<file path="config.mk">
export PLATFORM = ihp-sg13g2
export DESIGN_NAME = mem_port_arbiter
export DESIGN_NICKNAME = d
export VERILOG_FILES = /design/src/rtl/mem_arb_pkg.sv /design/src/rtl/rr_arb2.sv /design/src/rtl/mem_port_arbiter.sv
export SDC_FILE = /design/constraint.sdc
export NUM_CORES = 1
export LEC_CHECK = 0
export BUFFER_PORTS_ARGS = -buffer_cell sg13g2_buf_2
export CAP_MARGIN = 20
export CORE_MARGIN = 30
export CORE_UTILIZATION = 44
export DETAILED_ROUTE_END_ITERATION = 6
export PLACE_DENSITY_LB_ADDON = 0.3
export SYNTH_ARGS = -nofsm -noshare
export SYNTH_HDL_FRONTEND = slang
export SYNTH_SLANG_ARGS = --single-unit
export TNS_END_PERCENT = 30
</file>
<file path="constraint.sdc">
create_clock -name clk -period 0.96 [get_ports clk]
set_input_delay 0.144 -clock clk [delete_from_list [all_inputs] [get_ports clk]]
set_output_delay 0.144 -clock clk [all_outputs]
set_load 0.005 [all_outputs]
</file>
<file path="src/rtl/mem_arb_pkg.sv">
// Shared types and constants for the fetch/data memory port arbiter.
package mem_arb_pkg;

    typedef enum logic [1:0] {IDLE, REQ, WAIT_RESP, RESP} state_t;
    typedef enum logic [1:0] {NONE, FETCH, DATA} owner_t;

    localparam logic [63:0] ERR_RDATA = 64'hFFFF_FFFF_FFFF_FFFF;

endpackage

</file>
<file path="src/rtl/rr_arb2.sv">
// Two-requester pick: fixed data priority, or round-robin on the last grant.
module rr_arb2
    import mem_arb_pkg::*;
#(
    parameter int DATA_PRIO = 1
) (
    input  logic   clk,
    input  logic   rst,
    input  logic   i_req_f,
    input  logic   i_req_d,
    input  logic   i_take,
    output owner_t o_pick
);

    logic r_last_d;

    always_comb begin
        o_pick = NONE;
        if (i_req_f && i_req_d) begin
            if (DATA_PRIO != 0 || !r_last_d) o_pick = DATA;
            else                             o_pick = FETCH;
        end else if (i_req_d) begin
            o_pick = DATA;
        end else if (i_req_f) begin
            o_pick = FETCH;
        end
    end

    always_ff @(posedge clk or negedge rst) begin
        if (!rst) begin
            r_last_d <= 1'b0;
        end else if (i_take && o_pick != NONE) begin
            r_last_d <= (o_pick == DATA);
        end
    end

endmodule

</file>
<file path="src/rtl/mem_port_arbiter.sv">
// Shares one req/gnt/rvalid memory port between instruction fetch and load/store.
//   IDLE      | no transaction; arbitrate and latch winner
//   REQ       | m_req high until m_gnt
//   WAIT_RESP | granted, waiting for m_rvalid or watchdog
//   RESP      | one-cycle response pulse to the owner
module mem_port_arbiter
    import mem_arb_pkg::*;
#(
    parameter int DATA_PRIO = 1,
    parameter int TIMEOUT   = 255
) (
    input  logic        clk,
    input  logic        rst,
    input  logic        if_req,
    input  logic [63:0] if_addr,
    output logic        if_gnt,
    output logic        if_rvalid,
    output logic [31:0] if_rdata,
    output logic        if_err,
    input  logic        d_req,
    input  logic [63:0] d_addr,
    input  logic [63:0] d_wdata,
    input  logic        d_we,
    output logic        d_gnt,
    output logic        d_rvalid,
    output logic [63:0] d_rdata,
    output logic        d_err,
    output logic        m_req,
    output logic [63:0] m_addr,
    output logic [63:0] m_wdata,
    output logic        m_we,
    input  logic        m_gnt,
    input  logic        m_rvalid,
    input  logic [63:0] m_rdata,
    output logic        stray_rsp
);

    localparam int CW = $clog2(TIMEOUT + 1);

    state_t        r_state, w_state_nxt;
    owner_t        r_owner, w_pick;
    logic [CW-1:0] r_cnt, w_cnt_inc;
    logic [63:0]   r_addr, r_wdata, r_rdata;
    logic          r_we, r_err, r_stray;
    logic          w_take, w_capture, w_timeout, w_resp;

    rr_arb2 #(.DATA_PRIO(DATA_PRIO)) u_arb (
        .clk     (clk),
        .rst     (rst),
        .i_req_f (if_req),
        .i_req_d (d_req),
        .i_take  (w_take),
        .o_pick  (w_pick)
    );

    assign w_cnt_inc = r_cnt + CW'(1);

    always_comb begin
        w_state_nxt = r_state;
        w_take      = 1'b0;
        w_capture   = 1'b0;
        w_timeout   = 1'b0;
        unique case (r_state)
            IDLE: begin
                if (w_pick != NONE) begin
                    w_state_nxt = REQ;
                    w_take      = 1'b1;
                end
            end
            REQ: begin
                if (m_gnt) begin
                    w_capture = m_rvalid;
                    if (m_rvalid) w_state_nxt = RESP;
                    else          w_state_nxt = WAIT_RESP;
                end
            end
            WAIT_RESP: begin
                if (m_rvalid) begin
                    w_state_nxt = RESP;
                    w_capture   = 1'b1;
                end else if (w_cnt_inc == CW'(TIMEOUT)) begin
                    w_state_nxt = RESP;
                    w_timeout   = 1'b1;
                end
            end
            RESP:    w_state_nxt = IDLE;
            default: w_state_nxt = IDLE;
        endcase
    end

    always_ff @(posedge clk or negedge rst) begin
        if (!rst) begin
            r_state <= IDLE;
            r_owner <= NONE;
            r_addr  <= '0;
            r_wdata <= '0;
            r_we    <= 1'b0;
            r_cnt   <= '0;
            r_rdata <= '0;
            r_err   <= 1'b0;
            r_stray <= 1'b0;
        end else begin
            r_state <= w_state_nxt;
            if (w_take) begin
                r_owner <= w_pick;
                if (w_pick == DATA) begin
                    r_addr  <= d_addr;
                    r_wdata <= d_wdata;
                    r_we    <= d_we;
                end else begin
                    r_addr  <= if_addr;
                    r_wdata <= '0;
                    r_we    <= 1'b0;
                end
            end else if (r_state == RESP) begin
                r_owner <= NONE;
            end
            if (r_state == WAIT_RESP) r_cnt <= w_cnt_inc;
            else if (r_state == RESP) r_cnt <= '0;
            // store acknowledges carry no data
            if (w_capture) begin
                r_rdata <= r_we ? 64'd0 : m_rdata;
                r_err   <= 1'b0;
            end else if (w_timeout) begin
                r_rdata <= ERR_RDATA;
                r_err   <= 1'b1;
            end
            if (m_rvalid && (r_state == IDLE || r_state == RESP || (r_state == REQ && !m_gnt)))
                r_stray <= 1'b1;
        end
    end

    assign w_resp    = (r_state == RESP);
    assign m_req     = (r_state == REQ);
    assign m_addr    = r_addr;
    assign m_wdata   = r_wdata;
    assign m_we      = r_we;
    assign stray_rsp = r_stray;

    assign if_gnt    = m_req && m_gnt && (r_owner == FETCH);
    assign d_gnt     = m_req && m_gnt && (r_owner == DATA);
    assign if_rvalid = w_resp && (r_owner == FETCH);
    assign d_rvalid  = w_resp && (r_owner == DATA);
    assign if_err    = if_rvalid && r_err;
    assign d_err     = d_rvalid && r_err;
    assign if_rdata  = if_rvalid ? (r_addr[2] ? r_rdata[63:32] : r_rdata[31:0]) : 32'd0;
    assign d_rdata   = d_rvalid ? r_rdata : 64'd0;

endmodule

</file>
# Yosys cells after proc, flatten, opt, wreduce, memory -nomap -nowiden
# Index checks and enable logic that the tools add are counted.
op_classes:
  n_reduce_logical: 19
  mux: 32
  eq_ne: 10
  n_addsub: 1
op_table:
  columns: ["cell", "count"]
  rows:
  - ["64-bit two-way mux", 6]
  - ["32-bit two-way mux", 2]
  - ["2-bit two-way mux", 8]
  - ["8-bit two-way mux", 2]
  - ["1-bit two-way mux", 12]
  - ["1-bit logical AND", 10]
  - ["8-bit by 1-bit adder with 8-bit output, second input constant", 1]
  - ["2-bit equality test, second input constant", 4]
  - ["8-bit equality test, second input constant", 1]
  - ["2-bit case mux with 4 select lines", 1]
  - ["2-bit nonzero test", 4]
  - ["2-bit by 1-bit equality test with 1-bit output, second input constant", 2]
  - ["3-bit inequality test, second input constant", 1]
  - ["3-bit AND reduction", 1]
  - ["2-bit logical NOT", 1]
  - ["1-bit logical OR", 2]
  - ["2-bit by 1-bit inequality test with 1-bit output, second input constant", 1]
  - ["2-bit inequality test, second input constant", 1]
  - ["1-bit case mux with 2 select lines", 1]
  - ["1-bit logical NOT", 1]
word_totals:
  out_inout_bits: 233
  register_bits: 207
  elab_cells: 71
  inputBits: 263

# Logic depth before layout (Yosys ltp)
# Gate-level depths: netlist (run 1).
depth:
  word_depth: 7
  mapped_depth: 8
  ltp_nobuf: 4

# By module
# A second synthesis (run 1) with hierarchy kept.
unflattened:
  cells_unflattened: 1080
  hier_area_um2: 19878.0
modules_own_cells:
  columns: ["mod", "cells_per_inst", "area_per_inst_um2", "seq_area_each_um2", "instances"]
  rows:
  - ["mem_port_arbiter", 1078, 19858.0, 10140.7, 1]
  - ["rr_arb2", 2, 20.0, 0.0, 1]

# Worst setup path after synthesis (run 1)
# No wires, ideal clock.
synth_path:
  path_kind: "flip-flop to flip-flop"
  from: "reg r_cnt[3]"
  to: "reg r_rdata[10]"
  path_buffers: 4
  path_stages_with_launch: 9
  setup_slack_ns: -0.040
  setup_ns: 0.121
  t_arrival_ns: 0.878
  synth_period_minus_slack_ns: 1.000
  required_ns: 0.839
  path_cell_list: "dfrbpq_1 > buf_8 > nand4_1 > buf_2 > nor4_2 > buf_8 > buf_8 > nor3_1 > a21oi_2"
synth_between:
  elab_chain_cells: 6
synth_rtl:
  columns: ["item", "line", "text"]
  rows:
  - ["from (decl)", "mem_port_arbiter.sv:42", "logic [CW-1:0] r_cnt, w_cnt_inc;"]
  - ["from (signal assigned)", "mem_port_arbiter.sv:118", "if (r_state == WAIT_RESP) r_cnt <= w_cnt_inc;"]
  - ["8-bit by 1-bit adder with 8-bit output", "mem_port_arbiter.sv:56", "assign w_cnt_inc = r_cnt + CW'(1);"]
  - ["8-bit equality test", "mem_port_arbiter.sv:81", "end else if (w_cnt_inc == CW'(TIMEOUT)) begin"]
  - ["1-bit two-way mux", "mem_port_arbiter.sv:81", null]
  - ["1-bit two-way mux", "mem_port_arbiter.sv:78", "if (m_rvalid) begin"]
  - ["1-bit two-way mux", "mem_port_arbiter.sv:63", "unique case (r_state)"]
  - ["2-bit nonzero test (no source line)", null, null]
  - ["to (signal assigned)", "mem_port_arbiter.sv:122", "r_rdata <= r_we ? 64'd0 : m_rdata;"]
  - ["to (decl)", "mem_port_arbiter.sv:43", "logic [63:0] r_addr, r_wdata, r_rdata;"]
# No other way between the ends.
# A chain may end at the register's enable or synchronous reset.

# Final worst setup path (run 1)
layout_path:
  from: "reg r_owner[1]"
  to: "out if_rdata[0]"
layout_between:
  elab_chain_cells: 3
layout_rtl:
  columns: ["item", "line", "text"]
  rows:
  - ["from (decl)", "mem_port_arbiter.sv:41", "owner_t r_owner, w_pick;"]
  - ["from (signal assigned)", "mem_port_arbiter.sv:105", "r_owner <= w_pick;"]
  - ["2-bit by 1-bit equality test with 1-bit output", "mem_port_arbiter.sv:142", "assign if_rvalid = w_resp && (r_owner == FETCH);"]
  - ["1-bit logical AND", "mem_port_arbiter.sv:142", null]
  - ["32-bit two-way mux", "mem_port_arbiter.sv:146", "assign if_rdata = if_rvalid ? (r_addr[2] ? r_rdata[63:32] : r_rdata[31:0]) : 32'd0;"]
  - ["to (decl)", "mem_port_arbiter.sv:18", "output logic [31:0] if_rdata,"]
# No other way between the ends.

==> out/metrics.yaml, run 1 <==
clock_network:
  tritoncts: "built"
  clk_path_buf_depth: 3
  h-tree-depth: 2
  cts_inserted_buffers: 31
  path_clk_slew_ns: 0.03
  clock-sinks: 207
  clk_latency_ns: 0.30
  root_buffer: "buf_8"
sta:
  rsz0062_at_grt: "true"
  timing.hold.ws_ns: 0.02213
  fin_setup_tns_ns: -47.07
  setup_ws_ns: -0.2933
  drv_fanout: 0
  max_freq_ghz: 0.7979
  slew_headroom_pct: 90.97
  finalHoldViolCount: 0
  fin_crit_ns: 1.253
  post-route-period-util_pct: 130.6
  setup_viol: 293
  tightest_slew_ns: 0.2264
  final_max_slew_viol_count: 0
  finClkSkew_ns: 0.009100
final_layout:
  syn2layout_area_growth_pct: 50.31
  multi_input_area_um2: 6967
  fillers: 1954
  register_area_um2: 10150
  drive_gt1_share_pct: 40.43
  nets: 2102
  antenna_cells: 0
grt:
  grt_pass1_wl_um: 82520
  grt.overflow.total: 0
  top_usage_layer: "Metal2"
  grt_pass1_vias: 10777
  grt.total_usage_pct: 10.60
  grt_max_degree: 9
  use_metal2_pct: 22.96
  use_metal3_pct: 19.67
  metal4_usage_pct: 0
  antenna_found_initial: 0
drt:
  num_vias: 10361
  ant_nets: 0
  drtPass1Iterations: 6
  routedWlPerCell_um: 32.80
  drtIter0Drc: 546
  metal2_length_um: 28790
  wl_metal4_um: 1024
  drcViolationCount: 0
  wl_metal3_um: 30550
  via_per_inst: 5.631
  drt-total-wl_um: 60360
yosys:
  netlist_top_cells_count: "dfrbpq_1 (207), a21oi_1 (158), nor2b_1 (99), nand2_1 (76), o21ai_1 (74)"
  synth_cell_types: 26
  ys_top_cells_by_area: "dfrbpq_1 (55%), a21oi_1 (7.8%), nor2b_1 (4.9%)"
  yosys_warnings: 1
  yosysTopAreaCell: "dfrbpq_1"
  synth_flop_cell: "dfrbpq_1"
  syn_inst: 1127
  synth-seq-cells: 207
  synth_area_um2: 18400
  synth_top_area_share_pct: 55.13
  yosysMostFrequentCell: "dfrbpq_1"
  avgSynthCellArea_um2: 16.32
  seq_area_frac_synth_pct: 55.13
  synth_nets: 1390
placed_design:
  dp.final_hpwl_um: 50060
  portBuffers: 495
  routabilityCongestion: 0.6503
run:
  max_cap_viol_count: 0
power_and_ir_drop:
  cellPowerDensity_nw_per_um2: 1408
  p_total_uw: 38930
  vdd_drop_max_mv: 59.00
  p_leak_uw: 1.149
setup_path:
  cp_max_fo: 7
  r2r_end: "r_rdata[40]"
  required_ns: 0.82
  reg2reg_from: "r_state[1]"
  end_kind: "primary output"
  worstRegToRegCells: 10
  path_class: "flip-flop to primary output"
  r2r_slack_ns: -0.23
  worstSetupStartpointType: "flip-flop"
  cp.arrival_ns: 1.11
die:
  core_um2: 41640
  initial_core_util_pct: 44.18
  die_h_um: 264.5
  die_x_um: 264.5
  top_level_ports: 496
  taps: 0
  row_count: 54
  dieArea_um2: 69950
run_status:
  violations: "setup timing"
  status: "finished, violations left"
worst_hold_path:
  hp-start: "m_rdata[50]"
  min_path_type: "input pin to flip-flop"
  min_to: "r_rdata[50]"
  whs_path_depth: 3
==> final cells by class <==
cell class | instances | share of cell area, %
multi-input combinational | 747 | 25.20
clock buffer | 33 | 5.019
inverter | 73 | 1.450
timing repair buffer | 779 | 31.61
sequential | 207 | 36.71
clock inverter | 1 | 0.01968
==> metal layers <==
layer   up-vias  share of wire (%)
Metal5        -                  0
Metal4        0                1.7
Metal3      193                 51
Metal2     4810                 48
Metal1     5358                  -
==> worst max path at each step <==
stage | startpoint | to | cells after the start
2_1_floorplan | r_cnt[3] | r_rdata[10] | 8
3_3_place_gp | r_state[1] | d_rdata[23] | 6
3_5_place_dp | r_cnt[5] | r_rdata[60] | 7
4_1_cts | r_owner[0] | if_rdata[20] | 7
5_1_grt | r_owner[0] | if_rdata[21] | 7
6_report | r_owner[1] | if_rdata[0] | 6
==> metrics by stage <==
stage                     util (%)  cells  worst slack, ns  area [µm²]
after floorplan                  -   1127         -0.03988       18400
after global placement       60.17   1774         -0.08347       25050
after detailed placement     60.18   1775          -0.1261       25060
after CTS                    64.76   1823          -0.3167       26970
after global routing         66.41   1840          -0.3860       27650
final                        66.41   1840          -0.2933       27650
==> worst max-delay path: stages (launching register included) <==
cell	delay [ns]
dfrbpq_2	0.19
buf_1	0.08
or3_1	0.17
buf_8	0.11
buf_8	0.09
nor2_1	0.07
buf_2	0.10
==> report_power, final <==
group | total, µW | switching, µW | internal, µW
logic | 12800 | 5980 | 6780
registers | 19100 | 1810 | 17300
clock network | 7030 | 2430 | 4590
==> cells by family after synthesis <==
group,count (synthesis),synth area share [%]
AO/OA/AOI/OAI,313,16.50
buffers and inverters,173,7.851
flip-flops,207,55.13
multiplexers,1,0.09863
AND/OR/NAND/NOR,433,20.43
==> cell usage in the layout (no fill, tap or decap), types with 3 or more instances in the layout <==
cell type      count
buf_2            544
dfrbpq_1         201
a21oi_1          158
buf_1            101
nor2b_1           99
nand2_1           74
o21ai_1           74
buf_8             74
inv_1             72
nand2b_1          68
and2_1            65
a22oi_1           65
nor3_1            62
buf_16            43
buf_4             29
nor2_1            21
dlygate4sd3_1     21
nor2_2            20
a21oi_2           11
nor3_2            10
dfrbpq_2           6
a21o_1             4
nand3b_1           3
==> flip-flops by register name, indices dropped and copies added, names as in the netlist <==
| register | count |
|---|---|
| r_rdata | 64 |
| r_owner | 2 |
| r_err | 1 |
| r_state | 2 |
| m_we | 1 |
| m_addr | 64 |
| m_wdata | 64 |
| stray_rsp | 1 |
| r_cnt | 8 |
==> timing repair <==
action / in CTS / in global routing
endpoints found under the setup margin: 303 / 304
setup buffers: 2 / 8
hold buffers: 12 / 9
pin swaps: 4 / 15
endpoints found under the hold margin: 12 / 9
gates resized for setup: 53 / 56
Note: power is estimated with default switching activity, not from simulation.
==> inputs of run 2 (changes only) <==
==> constraint.sdc (replaced) <==
create_clock -name clk -period 0.96 [get_ports clk]
set_input_delay 0.144 -clock clk [delete_from_list [all_inputs] [get_ports clk]]
set_output_delay 0.144 -clock clk [all_outputs]
set_load 0.02 [all_outputs]
==> run 2 against run 1 <==
Net effect: the run still ends with setup timing unresolved; clock power up 1%; via count up 7.3%; core utilization up 6.2 points; sequential cell count unchanged; sequential share of layout area down 3.1 points; first-iteration DRC count up 21%; combinational power up 33%; die area unchanged; critical endpoint is now d_rdata[16].
==> out/metrics.yaml, run 2 (synthesis gave the netlist of run 1 again) <==
drt:
  routedWlPerCell_um: 36.49
  drtIter0Drc: 659
  via_per_inst: 5.947
  drtPass1Iterations: 5
  drcViolationCount: 0
  num_vias: 11120
  drt-total-wl_um: 68230
  ant_nets: 0
sta:
  final_max_slew_viol_count: 0
  drv_fanout: 0
  max_freq_ghz: 0.7188
  tightest_slew_ns: 0.2374
  fin_crit_ns: 1.391
  finClkSkew_ns: 0.01386
  rsz0062_at_grt: "true"
  finalHoldViolCount: 0
  setup_ws_ns: -0.4313
  slew_headroom_pct: 90.53
  setup_viol: 301
  post-route-period-util_pct: 144.9
final_layout:
  final_area_um2: 30230
  final_common_cell: "buf_2"
  fillers: 1705
  final_cells: 1870
  layout_common_cells: "buf_2 (458), dfrbpq_1 (203), buf_8 (197)"
  drive_gt1_share_pct: 43.80
  antenna_cells: 0
  syn2layout_area_growth_pct: 64.30
  final_util_pct: 72.59
  nets: 2132
setup_path:
  cp.arrival_ns: 1.25
  cp_max_fo: 8
  path_class: "flip-flop to primary output"
  crit_family: "buffers and inverters"
  crit_top_cell: "buf_8"
  critPathSlowestCell: "dfrbpq_2"
  end_kind: "primary output"
  slowest_delay_ns: 0.21
  path_buf_inv: 5
  worstSetupStartpointType: "flip-flop"
  required_ns: 0.82
  worstPathCellList: "nand2_2, nor2_2, buf_8, buf_16, buf_16, buf_8, and2_1, buf_8"
die:
  dieArea_um2: 69950
  top_level_ports: 496
  core_um2: 41640
  die_x_um: 264.5
  initial_core_util_pct: 44.18
  die_h_um: 264.5
  taps: 0
  row_count: 54
placed_design:
  routabilityCongestion: 0.6403
  placed_area_um2: 25330
  portBuffers: 495
  dp.final_hpwl_um: 50020
  dpl.cell_count: 1784
grt:
  grt_pass1_vias: 10999
  grt_max_degree: 9
  grt.overflow.total: 0
  grt_pass1_wl_um: 89140
  grt.total_usage_pct: 11.57
  antenna_found_initial: 0
clock_network:
  tritoncts: "built"
  path_clk_slew_ns: 0.03
  clk_path_buf_depth: 3
  clock-sinks: 207
  cts_inserted_buffers: 31
  h-tree-depth: 2
  root_buffer: "buf_8"
  clk_latency_ns: 0.31
power_and_ir_drop:
  p_sw_share_pct: 29.91
  vdd_drop_max_mv: 23.83
  p_switching_uw: 12980
  p_comb_share_pct: 39.2
  intPower_uw: 30420
  p_leak_uw: 1.087
  seqPwrFrac_pct: 44.4
  p_clk_share_pct: 16.4
  cellPowerDensity_nw_per_um2: 1436
run_status:
  violations: "setup timing"
  status: "finished, violations left"
worst_hold_path:
  min_path_type: "input pin to flip-flop"
run:
  max_cap_viol_count: 0
==> run 2: changes by cell type in the layout (fill, tap and decap cells not counted), sizes merged <==
cell,before,now
buf,791,813
dlygate4sd3,21,29
==> run 2: metal layers <==
| layer | up-vias | wire length (µm) | global-route usage, % |
|---|---|---|---|
| Metal1 | 5427 | - | - |
| Metal5 | - | 69 | 0 |
| Metal4 | 2 | 3128 | 0.5160 |
| Metal2 | 5265 | 33790 | 26.56 |
| Metal3 | 426 | 31240 | 19.88 |
==> run 2: tightest hold or removal path: stages <==
cell and delay, ns:
buf_2 0.06, nand2b_1 0.04, a21oi_1 0.05
==> run 2: area by class of cell <==
| class | instances | area (µm²) | area share [%] |
|---|---|---|---|
| Multi-Input combinational cell | 747 | 7147 | 23.64 |
| Clock buffer | 33 | 1388 | 4.592 |
| Inverter | 73 | 399.2 | 1.321 |
| Sequential cell | 207 | 10150 | 33.57 |
| Clock inverter | 1 | 5.443 | 0.01801 |
| Timing Repair Buffer | 809 | 11140 | 36.85 |
==> run 2: per-stage QoR <==
| stage | hold slack [ns] | setup TNS [ns] | worst slack [ns] | power [µW] |
|---|---|---|---|---|
| 2_1_floorplan | 0.2410 | -4.326 | -0.03988 | 25910 |
| 3_3_place_gp | 0.2707 | -22.33 | -0.1423 | 32310 |
| 3_5_place_dp | 0.2751 | -45.62 | -0.5208 | 32730 |
| 4_1_cts | 0.00002964 | -62.13 | -0.4051 | 41220 |
| 5_1_grt | 0.0005338 | -86.19 | -0.5420 | 45020 |
| 6_report | 0.02196 | -61.94 | -0.4313 | 43400 |
==> run 2: path summary, 6_finish.rpt <==
path,start,end,slack (ns),cells after the start
min in group asynchronous,rst,m_wdata[48],0.12,1
setup / recovery,r_state[1],d_rdata[16],-0.43,8
setup reg to reg,r_state[0],r_rdata[2],-0.24,11
hold reg to reg,m_addr[55],m_addr[55],0.28,2
max in group asynchronous,rst,r_rdata[14],0.45,3
hold / removal,m_rdata[1],r_rdata[1],0.02,3
==> run 2: power by group through the flow <==
| stage | Sequential (µW) | Clock [µW] | Combinational (µW) |
|---|---|---|---|
| floorplan | 19900 | 0 | 5970 |
| global placement | 19000 | 0 | 13300 |
| detailed placement | 19100 | 0 | 13700 |
| CTS | 19100 | 7130 | 15000 |
| global route | 19600 | 7440 | 18000 |
| finish | 19300 | 7120 | 17000 |
==> run 2: what timing repair did <==
item | 4_1_cts | 5_1_grt
hold buffers | 21 | 8
pin swaps | 17 | 70
setup endpoints to repair | 300 | 306
setup buffers | 23 | 11
hold endpoints to repair | 21 | 8
cloned | 0 | 0
resized for setup | 157 | 138
==> inputs of run 3 (changes only) <==
--- a/config.mk
+++ b/config.mk
@@ -8,7 +8,7 @@
 export BUFFER_PORTS_ARGS = -buffer_cell sg13g2_buf_2
 export CAP_MARGIN = 20
 export CORE_MARGIN = 30
-export CORE_UTILIZATION = 44
+export CORE_UTILIZATION = 31
 export DETAILED_ROUTE_END_ITERATION = 6
 export PLACE_DENSITY_LB_ADDON = 0.3
 export SYNTH_ARGS = -nofsm -noshare
==> run 3 against run 2 <==
Net effect: clock power shrank 0.6%; cell count grew 2.1%; the run still ends with setup timing unresolved; total power shrank 3.3%; global-route usage shrank 2.9 points; via count shrank 5.3%; maximum frequency grew 5.6%; largest power group unchanged; combinational power shrank 7%; sequential power is essentially flat; setup slack gained 0.073 ns.
==> out/metrics.yaml, run 3 (synthesis gave the netlist of run 1 again) <==
drt:
  metal2_length_um: 31040
  routedWlPerCell_um: 34.08
  num_vias: 10528
  drcViolationCount: 0
  wl_metal4_um: 995
  drt-total-wl_um: 65070
  via_per_inst: 5.515
  drtIter0Drc: 440
  ant_nets: 0
  drtPass1Iterations: 5
  wl_metal3_um: 32980
die:
  initial_core_util_pct: 31.25
  die_x_um: 303.6
  top_level_ports: 496
  row_count: 64
  die_h_um: 303.6
  dieArea_um2: 92180
  taps: 0
  core_um2: 58870
placed_design:
  routabilityCongestion: 0.6459
  dpl.cell_count: 1785
  dp.final_hpwl_um: 52410
  portBuffers: 495
  placed_area_um2: 25350
grt:
  grt_pass1_wl_um: 89880
  grt.total_usage_pct: 8.715
  antenna_found_initial: 0
  grt.overflow.total: 0
  grt_max_degree: 9
  grt_pass1_vias: 11258
setup_path:
  cp_max_fo: 8
  required_ns: 0.82
  startpoint: "r_state[1]"
  worstSetupStartpointType: "flip-flop"
  cp.arrival_ns: 1.17
  end_kind: "primary output"
  path_class: "flip-flop to primary output"
  reg2reg_from: "r_cnt[5]"
sta:
  finalHoldViolCount: 0
  finClkSkew_ns: 0.005510
  fin_crit_ns: 1.318
  rsz0062_at_grt: "true"
  tightest_slew_ns: 0.2273
  drv_fanout: 0
  setup_viol: 278
  setup_ws_ns: -0.3581
  post-route-period-util_pct: 137.3
  max_freq_ghz: 0.7587
  slew_headroom_pct: 90.94
  final_max_slew_viol_count: 0
  fin_setup_tns_ns: -42.67
power_and_ir_drop:
  vdd_drop_max_mv: 15.58
  p_leak_uw: 2.119
  p_total_uw: 41970
  cellPowerDensity_nw_per_um2: 1388
final_layout:
  layout_common_cells: "buf_2 (471), dfrbpq_1 (201), a21oi_1 (158)"
  final_cells: 1909
  syn2layout_area_growth_pct: 64.30
  final_common_cell: "buf_2"
  final_area_um2: 30230
  nets: 2171
  drive_gt1_share_pct: 41.59
  antenna_cells: 0
run_status:
  violations: "setup timing"
  status: "finished, violations left"
worst_hold_path:
  min_path_type: "input pin to flip-flop"
  hp-start: "d_wdata[1]"
clock_network:
  clk_path_buf_depth: 3
  clock-sinks: 207
  root_buffer: "buf_8"
  tritoncts: "built"
  h-tree-depth: 2
  cts_inserted_buffers: 31
  path_clk_slew_ns: 0.03
  clk_latency_ns: 0.30
run:
  max_cap_viol_count: 0
[run 3: cell count changes in the layout (fill, tap and decap cells not counted), sizes merged]
cell / before / now
dlygate4sd3: 29 / 80
buf: 813 / 801
[run 3: layout make-up]
| class | count | area, µm² |
|---|---|---|
| clock buffers | 33 | 1388 |
| fillers | 3244 | 28650 |
| multi-input cells | 747 | 7038 |
| clock inverters | 1 | 5.443 |
| flip-flops and latches | 207 | 10150 |
| inverters | 73 | 402.8 |
| repair buffers | 848 | 11240 |
[run 3: through the flow]
stage | setup WS, ns | util [%] | hold slack (ns)
final | -0.3581 | 51.34 | 0.02505
after floorplan | -0.03988 | - | 0.2410
after detailed placement | -0.2370 | 43.05 | 0.2760
after global placement | -0.1437 | 43.00 | 0.2704
after global routing | -0.4637 | 51.34 | 0.0001225
after CTS | -0.3591 | 50.23 | 0.0001848
[run 3: routing by layer]
layer   GRT usage (%)  share of wire [%]
Metal5              0              0.075
Metal2          18.70                 48
Metal3          16.31                 51
Metal4              0                1.5
[run 3: final timing paths]
path                                     to  slack [ns]  cells after the start
worst max-delay path            d_rdata[43]       -0.36                      7
worst min-delay path             m_wdata[1]        0.03                      3
worst max register to register  r_rdata[44]       -0.18                      7
min in group asynchronous       r_rdata[62]        0.13                      2
worst min register to register   m_addr[26]        0.28                      2
max in group asynchronous       m_wdata[22]        0.41                      5
[run 3: power breakdown]
group          total, µW  switching, µW  internal [µW]
Clock               7080           2490           4600
Combinational      15800           7850           7900
Sequential         19100           1800          17300
Total              42000          12100          29800
[run 3: worst max-delay path, cell delays in order, from the launching register on]
cell and delay [ns]:
dfrbpq_2 0.19, nand2_2 0.07, nor2_2 0.08, buf_8 0.13, buf_16 0.10, buf_16 0.07, and2_1 0.13, buf_8 0.10
[run 3: what timing repair did]
item / 4_1_cts / 5_1_grt
gates cloned: 0 / 0
endpoints found under the hold margin: 76 / 4
setup buffers: 10 / 6
resized for setup: 131 / 78
pin swaps: 11 / 24
hold buffers: 76 / 4
endpoints found under the setup margin: 292 / 306
